`src/rtl/riscv_ctrl_pkg.sv`:
```
// Shared types and encodings for the multi-cycle RV32I control unit.
package riscv_ctrl_pkg;

   // Sequencer states; the encoding itself carries no meaning
   typedef enum logic [3:0] {
      S_FETCH,
      S_DECODE,
      S_MEMADR,
      S_MEMREAD,
      S_MEMWB,
      S_MEMWRITE,
      S_EXEC_R,
      S_EXEC_I,
      S_ALUWB,
      S_BRANCH,
      S_JAL,
      S_LUI,
      S_TRAP
   } state_t;

   // Operation class handed to the ALU decoder
   typedef enum logic [1:0] {
      ALUOP_ADD,
      ALUOP_SUB,
      ALUOP_RTYPE,
      ALUOP_ITYPE
   } alu_op_t;

   // Major opcodes (IR[6:0])
   localparam logic [6:0] OP_LOAD   = 7'b0000011;
   localparam logic [6:0] OP_STORE  = 7'b0100011;
   localparam logic [6:0] OP_RTYPE  = 7'b0110011;
   localparam logic [6:0] OP_ITYPE  = 7'b0010011;
   localparam logic [6:0] OP_BRANCH = 7'b1100011;
   localparam logic [6:0] OP_JAL    = 7'b1101111;
   localparam logic [6:0] OP_LUI    = 7'b0110111;

   // funct3 values the core understands
   localparam logic [2:0] F3_ADD = 3'b000;
   localparam logic [2:0] F3_SLT = 3'b010;
   localparam logic [2:0] F3_OR  = 3'b110;
   localparam logic [2:0] F3_AND = 3'b111;
   localparam logic [2:0] F3_BEQ = 3'b000;
   localparam logic [2:0] F3_BNE = 3'b001;

   // ALUControl encodings
   localparam logic [2:0] ALU_ADD = 3'b000;
   localparam logic [2:0] ALU_SUB = 3'b001;
   localparam logic [2:0] ALU_AND = 3'b010;
   localparam logic [2:0] ALU_OR  = 3'b011;
   localparam logic [2:0] ALU_SLT = 3'b101;

   // Immediate format selects
   localparam logic [2:0] IMM_I = 3'b000;
   localparam logic [2:0] IMM_S = 3'b001;
   localparam logic [2:0] IMM_B = 3'b010;
   localparam logic [2:0] IMM_J = 3'b011;
   localparam logic [2:0] IMM_U = 3'b100;

   // ALU operand selects
   localparam logic [1:0] SRCA_PC    = 2'b00;
   localparam logic [1:0] SRCA_OLDPC = 2'b01;
   localparam logic [1:0] SRCA_RD1   = 2'b10;
   localparam logic [1:0] SRCA_ZERO  = 2'b11;
   localparam logic [1:0] SRCB_RD2   = 2'b00;
   localparam logic [1:0] SRCB_IMM   = 2'b01;
   localparam logic [1:0] SRCB_FOUR  = 2'b10;

   // Result bus selects
   localparam logic [1:0] RES_ALUOUT    = 2'b00;
   localparam logic [1:0] RES_DATA      = 2'b01;
   localparam logic [1:0] RES_ALURESULT = 2'b10;

   // Trap cause codes
   localparam logic [1:0] CAUSE_NONE    = 2'b00;
   localparam logic [1:0] CAUSE_ILLEGAL = 2'b01;
   localparam logic [1:0] CAUSE_TIMEOUT = 2'b10;

   // States in which the unified memory is being accessed
   function automatic logic is_mem_state(input state_t s);
      return (s == S_FETCH) || (s == S_MEMREAD) || (s == S_MEMWRITE);
   endfunction

endpackage

```
`src/rtl/alu_decoder.sv`:
```
// Maps an operation class plus funct fields onto ALUControl and flags
// funct3 values the core does not implement.
module alu_decoder
   import riscv_ctrl_pkg::*;
(
   input  alu_op_t    alu_op,
   input  logic [2:0] funct3,
   input  logic       funct7b5,
   output logic [2:0] alu_control,
   output logic       illegal
);

   // funct7b5 only turns add into sub for register-register ops; addi ignores it
   always_comb begin
      alu_control = ALU_ADD;
      illegal     = 1'b0;
      case (alu_op)
         ALUOP_ADD: alu_control = ALU_ADD;
         ALUOP_SUB: alu_control = ALU_SUB;
         ALUOP_RTYPE, ALUOP_ITYPE: begin
            case (funct3)
               F3_ADD:  alu_control = ((alu_op == ALUOP_RTYPE) && funct7b5) ? ALU_SUB : ALU_ADD;
               F3_SLT:  alu_control = ALU_SLT;
               F3_OR:   alu_control = ALU_OR;
               F3_AND:  alu_control = ALU_AND;
               default: illegal = 1'b1;
            endcase
         end
         default: alu_control = ALU_ADD;
      endcase
   end

endmodule

```
`src/rtl/multicycle_control_fsm.sv`:
```
// Multi-cycle sequencer for the RV32I datapath: fetch/decode/execute/memory/
// writeback, memory handshake with timeout, illegal-opcode trap, retire count.
module multicycle_control_fsm
   import riscv_ctrl_pkg::*;
#(
   parameter int WIDTH       = 32,
   parameter int MEM_TIMEOUT = 16
)(
   input  logic             clk,
   input  logic             rst,
   input  logic [6:0]       op,
   input  logic [2:0]       funct3,
   input  logic             funct7b5,
   input  logic             Zero,
   input  logic             mem_ready,
   output logic             mem_req,
   output logic             MemWrite,
   output logic             AdrSrc,
   output logic             IRWrite,
   output logic             PCWrite,
   output logic             RegWrite,
   output logic [1:0]       ResultSrc,
   output logic [1:0]       ALUSrcA,
   output logic [1:0]       ALUSrcB,
   output logic [2:0]       ImmSrc,
   output logic [2:0]       ALUControl,
   output logic             trap,
   output logic [1:0]       trap_cause,
   output logic [WIDTH-1:0] instret
);

   localparam int TW = $clog2(MEM_TIMEOUT + 1);

   state_t       state;
   state_t       state_next;
   logic [TW-1:0] tmo_cnt;
   alu_op_t      alu_op;
   logic         dec_illegal;
   logic         mem_wait;
   logic         tmo_hit;
   logic         illegal_now;
   logic         retire;
   logic         req_int;
   logic         memwrite_int;
   logic         irwrite_int;
   logic         pcwrite_int;
   logic         regwrite_int;

   alu_decoder u_alu_decoder (
      .alu_op      (alu_op),
      .funct3      (funct3),
      .funct7b5    (funct7b5),
      .alu_control (ALUControl),
      .illegal     (dec_illegal)
   );

   // A memory access that has waited MEM_TIMEOUT cycles is abandoned on its last wait cycle
   always_comb begin
      mem_wait = is_mem_state(state) && !mem_ready;
      tmo_hit  = mem_wait && (tmo_cnt == TW'(MEM_TIMEOUT - 1));
   end

   // Moore decode of datapath selects; strobes are gated by rst so they drop at once on reset
   always_comb begin
      req_int      = 1'b0;
      memwrite_int = 1'b0;
      irwrite_int  = 1'b0;
      pcwrite_int  = 1'b0;
      regwrite_int = 1'b0;
      AdrSrc       = 1'b0;
      ResultSrc    = RES_ALUOUT;
      ALUSrcA      = SRCA_PC;
      ALUSrcB      = SRCB_RD2;
      ImmSrc       = IMM_I;
      alu_op       = ALUOP_ADD;
      case (state)
         S_FETCH: begin
            req_int     = 1'b1;
            irwrite_int = mem_ready;
            pcwrite_int = mem_ready;
            ALUSrcB     = SRCB_FOUR;
            ResultSrc   = RES_ALURESULT;
         end
         S_DECODE: begin
            ALUSrcA = SRCA_OLDPC;
            ALUSrcB = SRCB_IMM;
            ImmSrc  = IMM_B;
         end
         S_MEMADR: begin
            ALUSrcA = SRCA_RD1;
            ALUSrcB = SRCB_IMM;
            ImmSrc  = (op == OP_LOAD) ? IMM_I : IMM_S;
         end
         S_MEMREAD: begin
            req_int = 1'b1;
            AdrSrc  = 1'b1;
         end
         S_MEMWB: begin
            ResultSrc    = RES_DATA;
            regwrite_int = 1'b1;
         end
         S_MEMWRITE: begin
            req_int      = 1'b1;
            memwrite_int = 1'b1;
            AdrSrc       = 1'b1;
         end
         S_EXEC_R: begin
            ALUSrcA = SRCA_RD1;
            ALUSrcB = SRCB_RD2;
            alu_op  = ALUOP_RTYPE;
         end
         S_EXEC_I: begin
            ALUSrcA = SRCA_RD1;
            ALUSrcB = SRCB_IMM;
            ImmSrc  = IMM_I;
            alu_op  = ALUOP_ITYPE;
         end
         S_ALUWB: begin
            regwrite_int = 1'b1;
         end
         S_BRANCH: begin
            ALUSrcA = SRCA_RD1;
            ALUSrcB = SRCB_RD2;
            alu_op  = ALUOP_SUB;
            if (funct3 == F3_BEQ)
               pcwrite_int = Zero;
            else if (funct3 == F3_BNE)
               pcwrite_int = !Zero;
         end
         S_JAL: begin
            ALUSrcA      = SRCA_OLDPC;
            ALUSrcB      = SRCB_FOUR;
            ImmSrc       = IMM_J;
            regwrite_int = 1'b1;
            pcwrite_int  = 1'b1;
         end
         S_LUI: begin
            ALUSrcA = SRCA_ZERO;
            ALUSrcB = SRCB_IMM;
            ImmSrc  = IMM_U;
         end
         default: ;
      endcase
      mem_req  = rst & req_int;
      MemWrite = rst & memwrite_int;
      IRWrite  = rst & irwrite_int;
      PCWrite  = rst & pcwrite_int;
      RegWrite = rst & regwrite_int;
   end

   // Next state, illegal detection and retirement, before trap override
   always_comb begin
      state_next  = state;
      illegal_now = 1'b0;
      retire      = 1'b0;
      case (state)
         S_FETCH:    if (mem_ready) state_next = S_DECODE;
         S_DECODE: begin
            case (op)
               OP_LOAD, OP_STORE: state_next = S_MEMADR;
               OP_RTYPE:          state_next = S_EXEC_R;
               OP_ITYPE:          state_next = S_EXEC_I;
               OP_BRANCH:         state_next = S_BRANCH;
               OP_JAL:            state_next = S_JAL;
               OP_LUI:            state_next = S_LUI;
               default:           illegal_now = 1'b1;
            endcase
         end
         S_MEMADR:   state_next = (op == OP_LOAD) ? S_MEMREAD : S_MEMWRITE;
         S_MEMREAD:  if (mem_ready) state_next = S_MEMWB;
         S_MEMWB: begin
            state_next = S_FETCH;
            retire     = 1'b1;
         end
         S_MEMWRITE: begin
            if (mem_ready) begin
               state_next = S_FETCH;
               retire     = 1'b1;
            end
         end
         S_EXEC_R, S_EXEC_I: begin
            if (dec_illegal)
               illegal_now = 1'b1;
            else
               state_next = S_ALUWB;
         end
         S_ALUWB, S_JAL: begin
            state_next = S_FETCH;
            retire     = 1'b1;
         end
         S_BRANCH: begin
            if ((funct3 == F3_BEQ) || (funct3 == F3_BNE)) begin
               state_next = S_FETCH;
               retire     = 1'b1;
            end else begin
               illegal_now = 1'b1;
            end
         end
         S_LUI:      state_next = S_ALUWB;
         S_TRAP:     state_next = S_TRAP;
         default:    state_next = S_FETCH;
      endcase
   end

   // State, sticky trap, wait counter and retire counter; illegal wins over timeout
   always_ff @(posedge clk or negedge rst) begin
      if (!rst) begin
         state      <= S_FETCH;
         trap       <= 1'b0;
         trap_cause <= CAUSE_NONE;
         tmo_cnt    <= '0;
         instret    <= '0;
      end else begin
         tmo_cnt <= mem_wait ? tmo_cnt + 1'b1 : '0;
         if (retire)
            instret <= instret + 1'b1;
         if (illegal_now) begin
            state      <= S_TRAP;
            trap       <= 1'b1;
            trap_cause <= CAUSE_ILLEGAL;
         end else if (tmo_hit) begin
            state      <= S_TRAP;
            trap       <= 1'b1;
            trap_cause <= CAUSE_TIMEOUT;
         end else begin
            state <= state_next;
         end
      end
   end

endmodule

```
`config.mk`:
```
export PLATFORM = ihp-sg13g2
export DESIGN_NAME = multicycle_control_fsm
export DESIGN_NICKNAME = d
export VERILOG_FILES = /design/src/rtl/riscv_ctrl_pkg.sv /design/src/rtl/alu_decoder.sv /design/src/rtl/multicycle_control_fsm.sv
export SDC_FILE = /design/constraint.sdc
export NUM_CORES = 1
export LEC_CHECK = 0
export ABC_AREA = 1
export BUFFER_PORTS_ARGS = -buffer_cell sg13g2_buf_1
export CAP_MARGIN = 40
export CORE_UTILIZATION = 55
export DETAILED_ROUTE_END_ITERATION = 8
export GPL_TIMING_DRIVEN = 0
export HOLD_SLACK_MARGIN = 0.02
export PLACE_DENSITY_LB_ADDON = 0.05
export SYNTH_ARGS = -nofsm -noshare
export SYNTH_HDL_FRONTEND = slang
export SYNTH_SLANG_ARGS = --single-unit
export TNS_END_PERCENT = 30
```
`constraint.sdc`:
```
create_clock -name clk -period 5.1 [get_ports clk]
set_clock_uncertainty 0.1 [all_clocks]
set_input_delay 1.02 -clock clk [delete_from_list [all_inputs] [get_ports clk]]
set_output_delay 1.02 -clock clk [all_outputs]
set_load 0.05 [all_outputs]
```
==> results of run 1 <==
==> kinds of logic (layout without fill, tap and decap cells) <==
family	count (synthesis)	in the layout
XOR/XNOR	20	20
buffers and inverters	42	130
AND/OR/NAND/NOR	139	139
flip-flops	44	44
AO/OA/AOI/OAI	26	26
==> worst register-to-register path: cells and delay by family (launching register included) <==
family / cells / stage delay, ps
flops: 1 / 290
simple gates: 8 / 1370
xor+xnor: 1 / 130
buf+inv: 1 / 70
==> cell usage after synthesis, types with 7 or more instances <==
master | number | share of area (%)
nor3_1 | 11 | 2.4
nand3_1 | 20 | 4.4
nand4_1 | 7 | 1.9
xnor2_1 | 13 | 4.6
nand2_1 | 34 | 6.0
nor2_1 | 41 | 7.2
inv_1 | 39 | 5.2
a21oi_1 | 14 | 3.1
xor2_1 | 7 | 2.5
nor2b_1 | 10 | 2.2
o21ai_1 | 7 | 1.5
dfrbpq_1 | 44 | 52
==> power breakdown <==
group | internal [mW] | switching (mW) | total, mW
Sequential | 0.524 | 0.0278 | 0.552
Clock | 0.0671 | 0.0741 | 0.141
Combinational | 0.0830 | 0.245 | 0.328
==> worst paths after layout <==
check,from,endpoint,slack [ps],cells after the start
hold / removal,tmo_cnt[0],tmo_cnt[0],170,1
setup reg to reg,state[0],instret[22],3030,10
hold reg to reg,tmo_cnt[0],tmo_cnt[0],170,1
setup / recovery,op[0],ImmSrc[0],2070,8
min in group asynchronous,rst,instret[9],1140,3
max in group asynchronous,rst,tmo_cnt[0],3420,4
==> stage by stage <==
step                hold slack, ps  cell area (sq um)  std cells
detailed placement             167               4660        346
global placement               161               4600        338
floorplan                      146               4110        271
CTS                            178               4810        359
global route                   191               4810        359
finish                         173               4810        359
==> metal layers <==
metal	part of all wire [%]	up-vias	routed length [um]
Metal1	-	1079	-
Metal2	57	827	4070
Metal3	40	24	2880
Metal4	2.6	0	184
Metal5	0	-	0
==> registers in the layout (all words and copies together), names as in the netlist <==
| signal | flops |
|---|---|
| trap | 1 |
| state | 4 |
| tmo_cnt | 5 |
| trap_cause | 2 |
| instret | 32 |
==> area by class of cell <==
| type | instances | share of cell area [%] |
|---|---|---|
| flip-flops and latches | 44 | 44.8 |
| inverters | 42 | 4.94 |
| multi-input cells | 185 | 35.7 |
| clock buffers | 9 | 2.72 |
| clock inverters | 4 | 0.453 |
| repair buffers | 75 | 11.3 |
==> results_dict.tcl, run 1 <==
set metrics [dict create \
    synth_ff_type "dfrbpq_1" \
    cts_setup_buffers 0 \
    finalPower_mw 1.02 \
    die_h_um 121 \
    slowest_delay_ps 200 \
    relSlewSlack_pct 90.1 \
    avgViaCountPerCell 5.38 \
    synth-warning-count 1 \
    tritoncts "done" \
    antenna_cells 0 \
    utilization_pct 67.3 \
    first_global_vias 2027 \
    crit_path_frequent_cell "nand2_1" \
    synth_nets 286 \
    final_nets 372 \
    overflow 0 \
    drt_iter0_markers 99 \
    wl_per_cell_um 19.9 \
    crit_family "simple AND/OR/NAND/NOR gates" \
    netlist_area_sq_mm 0.00411 \
    fp.coreArea_sq_mm 0.00715 \
    synthCells 271 \
    cp_num_buf_inv 2 \
    first_pass_iters 4 \
    endpoint_kind "output pin" \
    required_ps 3980 \
    vias 1930 \
    setup_viol 0 \
    antenna_found_initial 0 \
    clk_latency_ps 230 \
    yosys.area_share.simple_pct 28.6 \
    initial_utilization_pct 57.5 \
    die_area_sq_mm 0.0148 \
    layout_commonest_cell "buf_1" \
    synthMuxAreaShare_pct 0 \
    top_usage_layer "Metal2" \
    wirelength_mm 7.14 \
    path_class "in -> out" \
    well_tap_count 0 \
    ys_seq_area_share_pct 52.4 \
    clkTransAtPathRegs_ps 40 \
    hold_viol 0 \
    synth_comb_area_leader "simple AND/OR/NAND/NOR gates" \
    hold_class "reg -> reg" \
    period_needed_ps 3030 \
    syn2layout_area_growth_pct 16.9 \
    synth_xor_area_share_pct 7.06 \
    use_metal3_pct 10.5 \
    cts_sinks 44 \
    synth_compound_area_share_pct 6.09 \
    cp.arrival_ps 1910 \
    dpl.hpwl_mm 5.99 \
    gp_congestion 0.502 \
    ant_nets 0 \
    cts_max_level 3 \
    synthDistinctLibCells 23 \
    fillCellCount 373 \
    dp_slack_ps 2070 \
    port_buffers 67 \
    worst_slack_ps 2070 \
    numCtsBuffers 9 \
    use_metal2_pct 18.5 \
    worst_pin_slew_ps 247 \
    multi_input_area_sq_mm 0.00172 \
    outcome "completed" \
    drive_above_1_share_pct 5.57 \
    drv_slew 0 \
    holdBufCountCts 0 \
    timing.fmax_ghz 0.330 \
    grt_usage_pct 7.09 \
    ys_ff_latch 44 \
    regArea_sq_mm 0.00216 \
    die_w_um 121 \
    finalCritPeriodShare_pct 59.5 \
    use_metal4_pct 0.452 \
    grt_first_pass_wirelength_mm 11.7 \
    post_cts_resized 0 \
    crit_chain "buf_1, nand2_1, nor3_1, nand3_1, nand2b_1, nand2_1, nand2_1, buf_1" \
    p_per_area_mw_per_mm2 212 \
    path_max_fanout 4 \
    avgSynthCellArea_sq_um 15.2 \
    cts_buffer_depth 2 \
    num_io_pins 68 \
    row_count 22 \
    grt_setup_unrepaired "false" \
    cts_root_buffer "buf_4" \
    grt_max_degree 9 \
    cap_violations 0 \
    cp_slowest_cell "nor3_1" \
    final_cell_mix "buf_1, dfrbpq_1, inv_1" \
    startpoint_type "primary input" \
    drv_fanout 0 \
    p_leak_nw 166 \
    setup_tns_ps 0 \
    drc 0 \
    vdd_drop_max_mv 3.31 \
]
(Power assumes the default switching activity.)
==> run 2: changes to the inputs <==
--- a/config.mk
+++ b/config.mk
@@ -5,10 +5,10 @@
 export SDC_FILE = /design/constraint.sdc
 export NUM_CORES = 1
 export LEC_CHECK = 0
-export ABC_AREA = 1
+export ABC_AREA = 0
 export BUFFER_PORTS_ARGS = -buffer_cell sg13g2_buf_1
 export CAP_MARGIN = 40
-export CORE_UTILIZATION = 55
+export CORE_UTILIZATION = 49
 export DETAILED_ROUTE_END_ITERATION = 8
 export GPL_TIMING_DRIVEN = 0
 export HOLD_SLACK_MARGIN = 0.02
==> constraint.sdc (replaced) <==
create_clock -name clk -period 2.5 [get_ports clk]
set_clock_uncertainty 0.1 [all_clocks]
set_input_delay 0.5 -clock clk [delete_from_list [all_inputs] [get_ports clk]]
set_output_delay 0.5 -clock clk [all_outputs]
set_load 0.05 [all_outputs]
==> results_dict.tcl, run 2 <==
set metrics [dict create \
    crit_path_frequent_cell "buf_1" \
    cp.arrival_ps 1390 \
    crit_chain "buf_8, buf_1, buf_1, nor2b_1, and2_1, a21o_1, buf_1" \
    grt_first_pass_wirelength_mm 13.7 \
    post_cts_resized 0 \
    cap_violations 0 \
    clkTransAtPathRegs_ps 40 \
    clk_latency_ps 230 \
    path_class "reg -> out" \
    avgViaCountPerCell 5.65 \
    first_global_vias 2186 \
    required_ps 1900 \
    die_area_sq_mm 0.0170 \
    fillCellCount 494 \
    outcome "completed" \
    hold_viol 0 \
    synthDistinctLibCells 30 \
    worst_pin_slew_ps 365 \
    die_w_um 130 \
    drv_fanout 0 \
    setup_tns_ps 0 \
    vdd_drop_max_mv 3.98 \
    grt_setup_unrepaired "false" \
    cp_num_buf_inv 4 \
    synth_nets 289 \
    cts_buffer_depth 2 \
    num_io_pins 68 \
    finalHoldWorstSlack_ps 178 \
    layout_commonest_cell "buf_1" \
    synth-warning-count 1 \
    ant_nets 0 \
    ys_ff_latch 44 \
    cts_max_level 3 \
    fp.coreArea_sq_mm 0.00862 \
    p_per_area_mw_per_mm2 434 \
    die_h_um 130 \
    period_needed_ps 1990 \
    cts_setup_buffers 0 \
    p_leak_nw 231 \
    holdBufCountCts 0 \
    drive_above_1_share_pct 4.63 \
    relSlewSlack_pct 85.5 \
    ys_seq_area_share_pct 48.4 \
    cts_sinks 44 \
    wl_per_cell_um 23.0 \
    first_pass_iters 4 \
    dp.cells 354 \
    grt_max_degree 9 \
    startpoint_type "flip-flop" \
    final_nets 380 \
    antenna_cells 0 \
    initial_utilization_pct 51.7 \
    synth_top_area_share_pct 48.4 \
    drt_iter0_markers 97 \
    netlist_area_sq_mm 0.00445 \
    largest-register "instret" \
    largestRegisters "instret: 32 flops, tmo_cnt: 5 flops, state: 4 flops" \
    final_cell_mix "buf_1, dfrbpq_1, nand2_1" \
    setup_viol 0 \
    synth_common_cells "dfrbpq_1, nand2_1, nor2_1, xnor2_1, inv_1" \
    final_cell_area_sq_mm 0.00519 \
    synth_ff_type "dfrbpq_1" \
    grt_usage_pct 7.03 \
    well_tap_count 0 \
    largest_reg_flops 32 \
    synth_top_area_cell "dfrbpq_1" \
    postPlaceCellArea_sq_mm 0.00503 \
    gp_congestion 0.495 \
    avgSynthCellArea_sq_um 16.3 \
    syn2layout_area_growth_pct 16.5 \
    antenna_found_initial 0 \
    port_buffers 67 \
    fin_cells 367 \
    finalCritPeriodShare_pct 79.8 \
    finalPower_mw 2.25 \
    hold_class "reg -> reg" \
    cp_slowest_cell "buf_1" \
    slowest_delay_ps 200 \
    cts_root_buffer "buf_4" \
    dpl.hpwl_mm 6.70 \
    drc 0 \
    ys_top_cells_by_area "dfrbpq_1, xnor2_1, nand2_1" \
    synthCells 274 \
    drv_slew 0 \
    yosysMostFrequentCell "dfrbpq_1" \
    wirelength_mm 8.42 \
    overflow 0 \
    numCtsBuffers 9 \
    path_max_fanout 8 \
    row_count 24 \
    tritoncts "done" \
    timing.fmax_ghz 0.501 \
    endpoint_kind "output pin" \
    crit_family "buffers and inverters" \
    vias 2075 \
]
==> run 2: changes by cell type in the layout (fill, tap and decap cells not counted), sizes merged, moves of 5 or more <==
| cell | before | now |
|---|---|---|
| and2 | 1 | 7 |
| and3 | 0 | 5 |
| buf | 84 | 97 |
| inv | 46 | 22 |
| nand2 | 35 | 27 |
| nand3 | 20 | 14 |
| nand3b | 0 | 5 |
| nor2 | 44 | 28 |
| nor2b | 10 | 5 |
| or2 | 0 | 5 |
| xnor2 | 13 | 26 |
| xor2 | 7 | 12 |
==> run 2: through the flow <==
stage,setup slack (ps),utilization (%)
after global placement,-168,57.3
after floorplan,670,-
after detailed placement,353,58.4
final,505,60.2
after CTS,493,60.2
after global routing,352,60.2
==> run 2: area by class of cell <==
class | instances | area, sq um | area share, %
multi-input combinational | 204 | 2100 | 40.5
buffer | 8 | 98.0 | 1.89
inverter | 18 | 98.0 | 1.89
clock inverter | 4 | 21.8 | 0.420
sequential | 44 | 2160 | 41.6
timing repair buffer | 80 | 581 | 11.2
clock buffer | 9 | 131 | 2.52
==> run 2: cell families after synthesis <==
family                    share of synthesized area, %
xor gates and xnor gates                          12.4
AOI/OAI and AO/OA                                 6.72
and+or+nand+nor                                   27.7
buffers and inverters                             4.40
DFF                                               48.4
muxes                                            0.407
==> run 2: report_power, final <==
group          internal [mW]  total [mW]  switching (mW)
combinational          0.265       0.834           0.569
sequential              1.07        1.13          0.0575
clock                  0.137       0.291           0.154
total                   1.47        2.25           0.781
==> run 2: path summary, 6_finish.rpt <==
kind | startpoint | endpoint | slack [ps] | depth (start not counted)
worst max-delay path | state[0] | ALUSrcB[0] | 510 | 7
worst min-delay path | instret[31] | instret[31] | 180 | 1
worst max register to register | state[3] | instret[31] | 550 | 9
worst min register to register | instret[31] | instret[31] | 180 | 1
max in group asynchronous | rst | state[2] | 1080 | 5
min in group asynchronous | rst | trap_cause[0] | 460 | 2
==> run 2: per-layer routing <==
layer | vias to the layer above | GRT usage, % | wire length, um
Metal2 | 914 | 19.2 | 4840
Metal3 | 15 | 10.1 | 3490
Metal1 | 1146 | - | -
Metal4 | 0 | 0 | 90
Metal5 | - | 0 | 0
==> run 3: changes to the inputs <==
--- a/config.mk
+++ b/config.mk
@@ -5,10 +5,10 @@
 export SDC_FILE = /design/constraint.sdc
 export NUM_CORES = 1
 export LEC_CHECK = 0
-export ABC_AREA = 0
+export ABC_AREA = 1
 export BUFFER_PORTS_ARGS = -buffer_cell sg13g2_buf_1
 export CAP_MARGIN = 40
-export CORE_UTILIZATION = 49
+export CORE_UTILIZATION = 53
 export DETAILED_ROUTE_END_ITERATION = 8
 export GPL_TIMING_DRIVEN = 0
 export HOLD_SLACK_MARGIN = 0.02
==> constraint.sdc (replaced) <==
create_clock -name clk -period 1.94 [get_ports clk]
set_clock_uncertainty 0.1 [all_clocks]
set_input_delay 0.388 -clock clk [delete_from_list [all_inputs] [get_ports clk]]
set_output_delay 0.388 -clock clk [all_outputs]
set_load 0.05 [all_outputs]
==> results_dict.tcl, run 3 (synthesized netlist as in run 1, its figures left out) <==
set metrics [dict create \
    fp.coreArea_sq_mm 0.00726 \
    finalCritPeriodShare_pct 94.1 \
    hold_class "reg -> reg" \
    avgViaCountPerCell 5.39 \
    numCtsBuffers 9 \
    tritoncts "done" \
    cts_buffer_depth 2 \
    path_class "reg -> reg" \
    multi_input_area_sq_mm 0.00173 \
    finalHoldWorstSlack_ps 183 \
    dpl.hpwl_mm 6.28 \
    dp.cells 346 \
    timing.fmax_ghz 0.548 \
    overflow 0 \
    vdd_drop_max_mv 7.01 \
    grt_max_degree 9 \
    cts_max_level 3 \
    cts_sinks 44 \
    final_cell_mix "buf_1, inv_1, dfrbpq_1" \
    relSlewSlack_pct 90.0 \
    wl_metal3_mm 3.19 \
    dp_slack_ps -253 \
    worst_pin_slew_ps 250 \
    antenna_cells 0 \
    setup_tns_ps 0 \
    p_leak_nw 163 \
    initial_utilization_pct 56.6 \
    utilization_pct 67.7 \
    antenna_found_initial 0 \
    startpoint_type "flip-flop" \
    cp-startpoint "state[0]" \
    worst_slack_ps 114 \
    die_w_um 123 \
    period_needed_ps 1830 \
    well_tap_count 0 \
    final_cell_area_sq_mm 0.00492 \
    hold_viol 0 \
    path_max_fanout 7 \
    outcome "completed" \
    wirelength_mm 7.72 \
    port_buffers 67 \
    fillCellCount 394 \
    first_global_vias 2018 \
    postPlaceCellArea_sq_mm 0.00466 \
    first_pass_iters 4 \
    drt_iter0_markers 128 \
    drv_fanout 0 \
    required_ps 1950 \
    r2r_start "state[0]" \
    largestRegisters "instret: 32 flops, tmo_cnt: 5 flops, state: 4 flops" \
    metal2Wirelength_mm 4.46 \
    clk_latency_ps 230 \
    wl_per_cell_um 20.8 \
    ant_nets 0 \
    grt_usage_pct 7.07 \
    vias 2004 \
    die_h_um 123 \
    grt_first_pass_wirelength_mm 12.3 \
    cts_root_buffer "buf_4" \
    p_per_area_mw_per_mm2 551 \
    fin_cells 372 \
    endpoint_kind "flip-flop" \
    drc 0 \
    wl_metal4_um 78 \
    setup_viol 0 \
    largest-register "instret" \
    cap_violations 0 \
    clkTransAtPathRegs_ps 40 \
    row_count 22 \
    final_nets 385 \
    finalPower_mw 2.71 \
    syn2layout_area_growth_pct 19.6 \
    drive_above_1_share_pct 6.72 \
    drv_slew 0 \
    die_area_sq_mm 0.0151 \
    regArea_sq_mm 0.00216 \
    layout_commonest_cell "buf_1" \
    num_io_pins 68 \
    largest_reg_flops 32 \
    grt_setup_unrepaired "true" \
    top_layer "Metal4" \
    gp_congestion 0.501 \
    hold_path_startpoint "instret[31]" \
    cp.arrival_ps 1840 \
]
run 3: changes by cell type in the layout (fill, tap and decap cells not counted), moves of 6 or more:
cell,delta
inv_1,+21
and2_1,-6
xnor2_1,-13
nand3_1,+6
nor2_1,+14
run 3: worst paths after layout:
check                           depth (start not counted)           to  slack (ps)
worst min-delay path                                    1  instret[31]         180
max in group asynchronous                               4   tmo_cnt[2]         920
worst max-delay path                                   10  instret[22]         110
worst max register to register                         10  instret[22]         110
worst min register to register                          1  instret[31]         180
min in group asynchronous                               3   tmo_cnt[0]         530
run 3: power by group:
| part | switching, mW | total [mW] | internal (mW) |
|---|---|---|---|
| registers | 0.0756 | 1.46 | 1.38 |
| logic | 0.661 | 0.884 | 0.222 |
| clock network | 0.193 | 0.369 | 0.176 |
| total | 0.929 | 2.71 | 1.78 |
run 3: timing repair:
item / 4_1_cts / 5_1_grt
pin swaps: 3 / 7
gates resized for setup: 1 / 4
setup endpoints to repair: 5 / 6
setup buffers: 2 / 11
hold buffers: 0 / 0
run 3: cell type report:
type / count / area share [%]
clock buffers: 9 / 2.66
multi-input cells: 185 / 35.2
clock inverters: 4 / 0.443
flip-flops and latches: 44 / 43.9
inverters: 42 / 4.83
repair buffers: 88 / 13.0
run 3: worst max-delay path, stage by stage, from the launching register on:
cell and delay [ps]:
dfrbpq_2 240, inv_4 50, nor2_2 90, nand3_1 120
nand3_1 110, nand4_1 170, nor3_2 180, nand3_1 190
nor3_2 200, nand3_1 140, xnor2_1 110
run 3: layer usage:
| layer | up-vias | track usage (%) |
|---|---|---|
| Metal1 | 1106 | - |
| Metal2 | 874 | 18.5 |
| Metal3 | 24 | 10.8 |
| Metal4 | 0 | 0 |
| Metal5 | - | 0 |
